<file path="src/rtl/xor_parity_rx.sv">
// Serial frame receiver: DATA_W data bits LSB first followed by one parity bit.
// Reports the assembled word with a parity check and flags frames restarted mid-way.
module xor_parity_rx #(
    parameter int unsigned DATA_W     = 8,
    parameter bit          ODD_PARITY = 1'b0
) (
    input  logic              clk,
    input  logic              rst_n,
    input  logic              in_valid,
    input  logic              in_bit,
    input  logic              in_start,
    output logic              out_valid,
    output logic [DATA_W-1:0] out_data,
    output logic              parity_err,
    output logic              frame_abort,
    output logic              busy
);

    localparam int unsigned CntW = $clog2(DATA_W + 1);

    typedef enum logic [1:0] {StIdle, StData, StParity} state_e;

    state_e            state_q, state_d;
    logic [CntW-1:0]   cnt_q, cnt_d;
    logic              xor_q, xor_d;
    logic [DATA_W-1:0] data_q, data_d;
    logic              out_valid_q, out_valid_d;
    logic [DATA_W-1:0] out_data_q, out_data_d;
    logic              parity_err_q, parity_err_d;
    logic              frame_abort_q, frame_abort_d;

    always_ff @(posedge clk) begin
        if (!rst_n) begin
            state_q <= StIdle;
        end else begin
            state_q <= state_d;
        end
    end

    // A start beat always begins a fresh frame, whatever state we are in.
    always_comb begin
        state_d = state_q;
        if (in_valid) begin
            if (in_start) begin
                state_d = StData;
            end else begin
                unique case (state_q)
                    StIdle:   state_d = StIdle;
                    StData:   if (cnt_q == CntW'(DATA_W - 1)) state_d = StParity;
                    StParity: state_d = StIdle;
                    default:  state_d = StIdle;
                endcase
            end
        end
    end

    always_comb begin
        cnt_d         = cnt_q;
        xor_d         = xor_q;
        data_d        = data_q;
        out_valid_d   = 1'b0;
        out_data_d    = out_data_q;
        parity_err_d  = parity_err_q;
        frame_abort_d = 1'b0;
        if (in_valid) begin
            if (in_start) begin
                frame_abort_d = (state_q != StIdle);
                data_d        = '0;
                data_d[0]     = in_bit;
                xor_d         = in_bit;
                cnt_d         = CntW'(1);
            end else if (state_q == StData) begin
                for (int i = 0; i < int'(DATA_W); i++) begin
                    if (cnt_q == CntW'(i)) data_d[i] = in_bit;
                end
                xor_d = xor_q ^ in_bit;
                cnt_d = cnt_q + CntW'(1);
            end else if (state_q == StParity) begin
                out_valid_d  = 1'b1;
                out_data_d   = data_q;
                parity_err_d = xor_q ^ in_bit ^ ODD_PARITY;
                cnt_d        = '0;
                xor_d        = 1'b0;
            end
        end
    end

    always_ff @(posedge clk) begin
        if (!rst_n) begin
            cnt_q         <= '0;
            xor_q         <= 1'b0;
            data_q        <= '0;
            out_valid_q   <= 1'b0;
            out_data_q    <= '0;
            parity_err_q  <= 1'b0;
            frame_abort_q <= 1'b0;
        end else begin
            cnt_q         <= cnt_d;
            xor_q         <= xor_d;
            data_q        <= data_d;
            out_valid_q   <= out_valid_d;
            out_data_q    <= out_data_d;
            parity_err_q  <= parity_err_d;
            frame_abort_q <= frame_abort_d;
        end
    end

    always_comb begin
        busy        = (state_q != StIdle);
        out_valid   = out_valid_q;
        out_data    = out_data_q;
        parity_err  = parity_err_q;
        frame_abort = frame_abort_q;
    end

endmodule

</file>
<file path="config.mk">
export PLATFORM = asap7
export DESIGN_NAME = xor_parity_rx
export DESIGN_NICKNAME = d
export VERILOG_FILES = /design/src/rtl/xor_parity_rx.sv
export SDC_FILE = /design/constraint.sdc
export NUM_CORES = 1
export LEC_CHECK = 0
export ABC_CLOCK_PERIOD_IN_PS = 450
export BUFFER_PORTS_ARGS = -buffer_cell BUFx2_ASAP7_75t_R
export CORE_UTILIZATION = 35
export CORNER = BC
export DETAILED_ROUTE_END_ITERATION = 10
export PLACE_DENSITY_LB_ADDON = 0.12
export SLEW_MARGIN = 30
export SYNTH_ARGS = -nofsm -noshare
export SYNTH_HDL_FRONTEND = slang
export SYNTH_SLANG_ARGS = --single-unit
</file>
<file path="constraint.sdc">
# times in ps, capacitances in fF
create_clock -name clk -period 450 [get_ports clk]
set_input_delay 90 -clock clk [delete_from_list [all_inputs] [get_ports clk]]
set_output_delay 90 -clock clk [all_outputs]
set_load 1 [all_outputs]
</file>
==> run metrics, run 1 <==
vias in the first global route ~1200; CP max-delay cell DFFHQNx1; Arr. time, crit path 142 ps; status complete, no violations; unrepaired setup endpoints after global routing false; synth warn 1; Total GRT Usage 0.04804; CP Max Fanout 9; number of setup buffers added after CTS 0; Compound-Gate Fraction of Synth Area 0.2554; Synth Flop Type DFFHQNx1; Std-Cell Rows 27; synthesized area per cell ~0.12 µm²; Leak ~14 nW; Synth area leader DFFHQNx1; most numerous cell in the Yosys netlist DFFHQNx1; CP Capture Type output pin; M3 wire len about 160 µm; critical path required time 360 ps; Reg clk slew, reported paths ~34 ps; Via density roughly 5.8; Critical Path End busy; worst reg-to-reg path cell count 3; drt total wl roughly 320 µm; post-route ant nets 0; Adder-Cell Fraction of Synth Area 0; top-area cell type share of the netlist area 0.3907; post-synthesis sequential area ratio 0.3907; Netlist Area Pre-Place a little under 20 µm²; Post-Syn Nets between 150 and 200; worst-margin pin slew roughly 120 ps; maximum VDD drop about 1.4 mV; total of max-cap violations 0; GPL Wtd Cong between 0.4 and 0.5; number of synthesized register bits 26; Critical Path Max Stage Delay between 60 and 70 ps; GR peak layer M2; M2 track demand over resource 0.1070; M3 usage 0.09700; cell-by-cell trace of the critical path NAND2x2, BUFx2; M2 WL ~140 µm; io pins 17; Place WS ~180 ps; DR pass1 iterations 2; most frequent cells after synthesis DFFHQNx1 (26), INVx1 (20), NAND2x1 (15); XOR/XNOR share of the synthesized area 0.008264; Max-slew headroom 0.6264; Slew Limit Fails 0; Die Width between 9 and 10 µm; filler instances 275; Fin Clk Skew 3.633 ps; global-route wire length before repair 563 µm; layout cell share with drive strength beyond 1 0.3333; DR iter-0 viols 19; H-tree depth 1; setup TNS 0 ps; min cycle time layout 232.2 ps; RR Startpoint state_q[1]$_SDFFE_PN0P_; largest family of logic cells by synthesized area compound AO/OA/AOI/OAI gates; final net count 174; pwr dens 6799 nW/µm²; total grt overflow 0; number of I/O port buffers 16; FF-to-FF End out_data[3]$_SDFFE_PN0P_; simple-gate share of the synthesized area 0.2472; Post-CTS Resized 0; Clock Path Buffers 2; Post-CTS Hold Buffers 0; die height about 9.4 µm; CTS root buf BUFx2; post-DP HPWL 242.1 µm; final hold vios 0; critical path type flop to output pin; CP Launch Type flop; Antenna diodes 0; wire per inst ~1.5 µm; largest net degree at the start of global routing 26; vias post-DR roughly 1300; die area about 89 µm²; clock insertion delay at the later pin of the skew report ~38 ps; R2R Setup Slk 250 ps; final worst slack around 220 ps; TritonCTS buffer count 3; Hold Path Class flop to flop; M4 Wirelength 23 µm; area post-placement between 20 and 25 µm²; DRC viols 0; M4 usage 0.01526; CTS sink cnt 26; period utilization 0.5160; async set or reset register ratio after synthesis 0; FMAX 4.307 GHz; Cells after Synth roughly 160; Final Setup Violations 0; Core Region ~54 µm²; Final Cell Area around 22 µm²; area grow syn2layout 11.12%; Crit. Startpoint state_q[1]$_SDFFE_PN0P_; Synth area leaders DFFHQNx1 (39%), OA211x2 (7.2%), NAND2x1 (6.8%); starting density of the core 0.3598; TritonCTS clock tree done; Synth cell types 26
per-stage QoR:
step	instances	hold WS (ps)	utilization	total power [mW]
2_1_floorplan	157	46.03	-	0.1098
3_3_place_gp	218	49.53	0.3944	0.1118
3_5_place_dp	218	48.36	0.3944	0.1118
4_1_cts	222	50.32	0.3998	0.1476
5_1_grt	222	52.36	0.3998	0.1510
6_report	222	49.71	0.3998	0.1466
kinds of logic after synthesis:
group	after synthesis
simple gates	52
buf+inv	31
flops	26
compound gates	47
xor+xnor	1
cells in the final DEF, fill, tap and decap left out:
| cell type | instances |
|---|---|
| AND2x2 | 8 |
| AND2x4 | 1 |
| AND3x1 | 10 |
| AND4x1 | 5 |
| AND5x1 | 2 |
| AO21x1 | 14 |
| AO221x1 | 1 |
| AO32x1 | 1 |
| AOI21x1 | 8 |
| BUFx2 | 19 |
| DFFHQNx1 | 26 |
| INVx1 | 20 |
| INVx2 | 1 |
| INVx3 | 1 |
| INVx5 | 1 |
| NAND2x1 | 15 |
| NAND2x2 | 1 |
| NOR2x1 | 2 |
| OA211x2 | 12 |
| OA21x2 | 10 |
| OAI21x1 | 1 |
| OR2x2 | 1 |
| OR3x1 | 7 |
| XOR2x2 | 1 |
state kept, by name, indices dropped and copies added (netlist names):
| signal | cells |
|---|---|
| cnt_q | 4 |
| data_q | 8 |
| frame_abort | 1 |
| out_data | 8 |
| out_valid | 1 |
| parity_err | 1 |
| state_q | 2 |
| xor_q | 1 |
area by class of cell:
type                            instances  area [µm²]  area share
Tap cell                               54       1.575     0.07302
Clock buffer                            3      0.2187     0.01014
Inverter                               22       1.035     0.04801
Multi-Input combinational cell        100       9.914      0.4598
Timing Repair Buffer                   16       1.166     0.05409
Sequential cell                        26       7.582      0.3516
Clock inverter                          1     0.07290    0.003381
power breakdown:
part | switching [mW] | total, mW | internal, mW
combinational | 0.0101 | 0.0179 | 0.00782
sequential | 0.00232 | 0.0904 | 0.0881
clock | 0.0277 | 0.0382 | 0.0105
total | 0.0401 | 0.147 | 0.106
critical path, delay by kind of cell (launching register included):
kind	cells	cell delay [ps]
AND/OR/NAND/NOR	1	21
buffers and inverters	1	17
flip-flops	1	66
metal layers:
layer,vias up,share of wire
M7,-,0
M6,0,0
M5,0,0.019
M4,9,0.071
M3,52,0.49
M2,680,0.42
M1,557,-
worst min-delay path by stage:
| stage | start | endpoint | cells after the start | slack [ps] |
|---|---|---|---|---|
| 4_1_cts | data_q[1]$_SDFFE_PN0P_ | data_q[1]$_SDFFE_PN0P_ | 2 | 50 |
| 6_report | data_q[1]$_SDFFE_PN0P_ | data_q[1]$_SDFFE_PN0P_ | 2 | 50 |
| 3_3_place_gp | data_q[7]$_SDFFE_PN0P_ | data_q[7]$_SDFFE_PN0P_ | 2 | 50 |
| 2_1_floorplan | data_q[1]$_SDFFE_PN0P_ | data_q[1]$_SDFFE_PN0P_ | 2 | 46 |
| 3_5_place_dp | data_q[1]$_SDFFE_PN0P_ | data_q[1]$_SDFFE_PN0P_ | 2 | 48 |
| 5_1_grt | data_q[7]$_SDFFE_PN0P_ | data_q[7]$_SDFFE_PN0P_ | 2 | 52 |
Power figures use the tool's default switching activity.
==> inputs of run 2 (changes only) <==
- ABC_AREA: unset -> 1
- ABC_CLOCK_PERIOD_IN_PS: 450 -> 230
- clock period: 450 -> 230 ps (I/O delays scaled with it)
==> run metrics, run 2 <==
CTS root buf BUFx2 (unchanged); filler instances 320 (was 275); CP Launch Type flop (unchanged); io pins 17 (unchanged); most frequent cells after synthesis INVx1 (35), NAND2x1 (34), DFFHQNx1 (26), OAI21x1 (26), AOI21x1 (25) (was DFFHQNx1 (26), INVx1 (20), NAND2x1 (15)); simple-gate share of the synthesized area 0.2832 (was 0.2472); synth warn 1 (unchanged); synthesized area per cell 0.1213 µm² (was 0.1236 µm²); maximum VDD drop 2.512 mV (was 1.378 mV); CP Max Fanout 7 (was 9); FMAX around 5.5 GHz; CTS sink cnt 26 (unchanged); DRC viols 0 (unchanged); overall power 0.3164 mW (was 0.1466 mW); Slew Limit Fails 0 (unchanged); number of synthesized register bits 26 (unchanged); Fin Clk Skew 3.391 ps (was 3.633 ps); Final Setup Violations 0 (unchanged); worst-margin pin slew 86.55 ps (was 119.5 ps); vias post-DR 1439 (was 1298); post-DP HPWL 287.2 µm (was 242.1 µm); DR iter-0 viols 21 (was 19); Synth Flop Type DFFHQNx1 (unchanged); Die Width 10.14 µm (was 9.446 µm); Netlist Area Pre-Place 23.17 µm² (was 19.41 µm²); TritonCTS buffer count 3 (unchanged); Post-CTS Hold Buffers 0 (unchanged); TritonCTS clock tree done (unchanged); Leak 14.31 nW (was 13.66 nW); Std-Cell Rows 29 (was 27); clock insertion delay at the later pin of the skew report 38 ps (about the same); final hold vios 0 (unchanged); Synth area leader DFFHQNx1 (unchanged); Synth area leaders DFFHQNx1 (33%), OAI21x1 (13%), NAND2x1 (13%) (was DFFHQNx1 (39%), OA211x2 (7.2%), NAND2x1 (6.8%)); final net count 209 (was 174); most frequent cells in the layout INVx1 (35), NAND2x1 (34), OAI21x1 (26), DFFHQNx1 (26), AOI21x1 (25) (was DFFHQNx1 (26), INVx1 (20), BUFx2 (19), NAND2x1 (15), AO21x1 (14)); minimum hold slack 25.95 ps (was 49.71 ps); async set or reset register ratio after synthesis 0 (unchanged); status complete, no violations (unchanged); Post-CTS Resized 0 (unchanged); top-area cell type share of the netlist area 0.3272 (was 0.3907); dpl cells 257 (was 218); XOR/XNOR share of the synthesized area 0.006923 (was 0.008264); Via density 5.513 (was 5.847); layout cell share with drive strength beyond 1 0.1675 (was 0.3333); drt total wl 362 µm (was 324 µm); die area 102.7 µm² (was 89.23 µm²); Arr. time, crit path 137 ps (was 142 ps); Synth cell types 21 (was 26); Total GRT Usage 0.04794 (was 0.04804); setup TNS 0 ps (unchanged); post-synthesis sequential area ratio 0.3272 (was 0.3907); unrepaired setup endpoints after global routing false (unchanged); Post-Route Utilization 0.4011 (was 0.3998); period utilization 0.7968; critical path required time 184 ps (was 360 ps); min cycle time layout 183.3 ps; Hold Path Class primary input to flop (was flop to flop); final cell count without fillers 261 (was 222); largest net degree at the start of global routing 19 (was 26); area grow syn2layout 9.816% (was 11.12%); wire per inst 1.387 µm (was 1.459 µm); post-route ant nets 0 (unchanged); vias in the first global route 1373 (was 1248); total of max-cap violations 0 (unchanged); Cells after Synth 191 (was 157); global-route wire length before repair 616 µm (was 563 µm); Adder-Cell Fraction of Synth Area 0 (unchanged); most numerous cell in the Yosys netlist INVx1 (was DFFHQNx1); number of I/O port buffers 16 (unchanged); Post-Syn Nets 196 (was 162); starting density of the core 0.3653 (was 0.3598); pwr dens 12440 nW/µm² (was 6799 nW/µm²); GPL Wtd Cong 0.5081 (was 0.4859); H-tree depth 1 (unchanged); Reg clk slew, reported paths 34 ps (about the same); Compound-Gate Fraction of Synth Area 0.2656 (was 0.2554); Max-slew headroom 0.7295 (was 0.6264); Antenna diodes 0 (unchanged); CP Capture Type output pin (unchanged); die height 10.14 µm (was 9.446 µm); DR pass1 iterations 2 (unchanged); Core Region 63.42 µm² (was 53.93 µm²); total grt overflow 0 (unchanged); critical path type flop to output pin (unchanged); Clock Path Buffers 2 (unchanged); commonest non-fill, non-tap cell in the layout INVx1 (was DFFHQNx1); largest family of logic cells by synthesized area simple AND/OR/NAND/NOR gates (was compound AO/OA/AOI/OAI gates); number of setup buffers added after CTS 0 (unchanged)
## run 2: cell families after synthesis
family / after synthesis
AND/OR/NAND/NOR: 64
XOR/XNOR: 1
AO/OA/AOI/OAI: 53
buffers and inverters: 47
flip-flops: 26
## run 2: critical path, stage by stage (launching register included)
cell	delay [ps]
DFFHQNx1	61
NAND2x1	20
BUFx2	17
## run 2: power breakdown
group          internal (mW)  total, mW  switching (mW)  leakage (nW)
registers              0.174      0.178         0.00392          4.27
logic                 0.0166     0.0546          0.0379          9.82
clock network         0.0284     0.0837          0.0552         0.217
## run 2: cell type report
| class | count | area, µm² | share of cell area |
|---|---|---|---|
| tap | 58 | 1.691 | 0.06648 |
| multi-input combinational | 118 | 12.87 | 0.5060 |
| sequential | 26 | 7.582 | 0.2980 |
| timing repair buffer | 17 | 1.254 | 0.04928 |
| inverter | 38 | 1.706 | 0.06705 |
| clock buffer | 4 | 0.3353 | 0.01318 |
## run 2: worst paths after layout
kind	startpoint	end	slack, ps	cells past startpoint
min reg2reg	data_q[4]$_SDFFE_PN0P_	data_q[4]$_SDFFE_PN0P_	47	3
max	state_q[1]$_SDFFE_PN0P_	busy	47	2
min	in_bit	data_q[0]$_SDFFE_PN0P_	26	3
max reg2reg	state_q[0]$_SDFFE_PN0P_	out_data[7]$_SDFFE_PN0P_	51	5
## run 2: per-stage QoR
stage	worst slack, ps	area (µm²)
6_report	46.73	25.44
3_5_place_dp	46.47	25.11
4_1_cts	45.52	25.44
3_3_place_gp	46.59	25.11
5_1_grt	42.27	25.44
2_1_floorplan	75.89	23.17
## run 2: routing by layer
metal  GRT usage  up-vias  routed length [µm]
M6             0        0                   0
M2        0.1105      760                 160
M7             0        -                   0
M3       0.09319       46                 173
M4       0.01176       16                  17
M5       0.01733        0                  10
M1             -      617                   -
==> inputs of run 3 (changes only) <==
- ABC_CLOCK_PERIOD_IN_PS: 230 -> 170
- clock period: 230 -> 170 ps (I/O delays scaled with it)
==> run metrics, run 3 (synthesis results as in run 2) <==
Fin Clk Skew 4.113 ps (was 3.391 ps); layout cell share with drive strength beyond 1 0.2048 (was 0.1675); io pins 17 (unchanged); critical path required time 136 ps (was 184 ps); post-route ant nets 0 (unchanged); Final Setup Violations 0 (unchanged); status complete, no violations (unchanged); Die Width 10.14 µm (unchanged); area grow syn2layout 12.71% (was 9.816%); final hold vios 0 (unchanged); clock insertion delay at the later pin of the skew report 38 ps (about the same); Arr. time, crit path 130 ps (was 137 ps); overall power 0.4139 mW (was 0.3164 mW); unrepaired setup endpoints after global routing false (unchanged); Total GRT Usage 0.04786 (was 0.04794); Pint 0.2867 mW (was 0.2193 mW); DRC viols 0 (unchanged); Core Region 63.42 µm² (unchanged); DR pass1 iterations 2 (unchanged); largest net degree at the start of global routing 17 (was 19); CTS sink cnt 26 (unchanged); Std-Cell Rows 29 (unchanged); post-DP HPWL 288.7 µm (was 287.2 µm); Clock Path Buffers 2 (unchanged); minimum hold slack 12.55 ps (was 25.95 ps); starting density of the core 0.3653 (unchanged); dpl cells 265 (was 257); CP Capture Type output pin (unchanged); final cell count without fillers 268 (was 261); min cycle time layout ~160 ps; Reg power frac 0.580 (was 0.563); Net Sw Power 0.1272 mW (was 0.09709 mW); period utilization 0.9646; total grt overflow 0 (unchanged); die height 10.14 µm (unchanged); Hold Path Class primary input to flop (unchanged); commonest non-fill, non-tap cell in the layout INVx1 (unchanged); Slew Limit Fails 0 (unchanged); filler instances 347 (was 320); Via density 5.366 (was 5.513); Comb power frac 0.193 (was 0.172); Leak 15.17 nW (was 14.31 nW); most frequent cells in the layout INVx1 (35), NAND2x1 (34), OAI21x1 (26), AOI21x1 (25), DFFHQNx1 (25) (was INVx1 (35), NAND2x1 (34), OAI21x1 (26), DFFHQNx1 (26), AOI21x1 (25)); CP Max Fanout 7 (unchanged); final worst slack 6.012 ps (was 46.73 ps); H-tree depth 1 (unchanged); die area 102.7 µm² (unchanged); Reg clk slew, reported paths 33 ps (was 34 ps); vias post-DR 1438 (was 1439); worst-margin pin slew 66.58 ps (was 86.55 ps); DR iter-0 viols 40 (was 21); setup TNS 0 ps (unchanged); final net count 217 (was 209); TritonCTS buffer count 3 (unchanged); number of I/O port buffers 16 (unchanged); Antenna diodes 0 (unchanged); wire per inst 1.325 µm (was 1.387 µm); Clk network pwr share 0.227 (was 0.264); critical path type flop to output pin (unchanged); CP Launch Type flop (unchanged); total of max-cap violations 0 (unchanged); switch share 0.3073 (was 0.3069); Max-slew headroom 0.7919 (was 0.7295); pwr dens 15850 nW/µm² (was 12440 nW/µm²); FMAX a little over 6 GHz; vias in the first global route 1452 (was 1373); CTS root buf BUFx2 (unchanged); global-route wire length before repair 623 µm (was 616 µm); drt total wl 355 µm (was 362 µm); Place WS 3.500 ps (was 46.47 ps); TritonCTS clock tree done (unchanged); GPL Wtd Cong 0.5010 (was 0.5081); maximum VDD drop 3.640 mV (was 2.512 mV)
-- run 3: cell count changes in the layout (fill, tap and decap cells not counted), sizes merged --
cell and change:
BUF +7
-- run 3: layout make-up --
class | count | area, µm² | share of cell area
Clock buffer | 3 | 0.2187 | 0.008375
Multi-Input combinational cell | 118 | 12.89 | 0.4936
Tap cell | 58 | 1.691 | 0.06477
Sequential cell | 26 | 7.596 | 0.2909
Timing Repair Buffer | 25 | 2.012 | 0.07705
Inverter | 38 | 1.706 | 0.06533
-- run 3: path summary, 6_finish.rpt --
kind	startpoint	to	slack, ps	depth (start not counted)
setup / recovery	state_q[1]$_SDFFE_PN0P_	busy	6	2
hold / removal	in_start	frame_abort$_SDFF_PN0_	13	2
setup reg to reg	state_q[0]$_SDFFE_PN0P_	data_q[0]$_SDFFE_PN0P_	12	6
hold reg to reg	data_q[1]$_SDFFE_PN0P_	data_q[1]$_SDFFE_PN0P_	46	3
-- run 3: per-stage QoR --
step	instance area (µm²)	utilization
floorplan	23.17	-
global placement	25.86	0.4078
detailed placement	25.86	0.4078
CTS	26.11	0.4117
global route	26.11	0.4117
finish	26.11	0.4117
-- run 3: power by group through the flow --
stage | clock (mW) | sequential, mW | combinational (mW)
after floorplan | 0 | 0.247 | 0.0727
after global placement | 0 | 0.249 | 0.0804
after detailed placement | 0 | 0.249 | 0.0806
after CTS | 0.0974 | 0.240 | 0.0808
after global routing | 0.101 | 0.241 | 0.0839
final | 0.0939 | 0.240 | 0.0799
-- run 3: critical path, stage by stage (launching register included) --
cell,delay [ps]
DFFHQNx2,59
NAND2x1,18
BUFx2,16
-- run 3: what timing repair did --
| item | 4_1_cts | 5_1_grt |
|---|---|---|
| hold buffers | 0 | 0 |
| gates resized for setup | 2 | 0 |
| hold endpoints to repair | 0 | 0 |
| endpoints found under the setup margin | 4 | 0 |
| setup buffers | 0 | 0 |
-- run 3: per-layer routing --
layer	global-route usage	routed length [µm]	vias up
M7	0	0	-
M6	0	0	0
M5	0.01691	12	0
M4	0.01338	17	14
M3	0.09814	173	32
M2	0.1031	152	760
M1	-	-	632
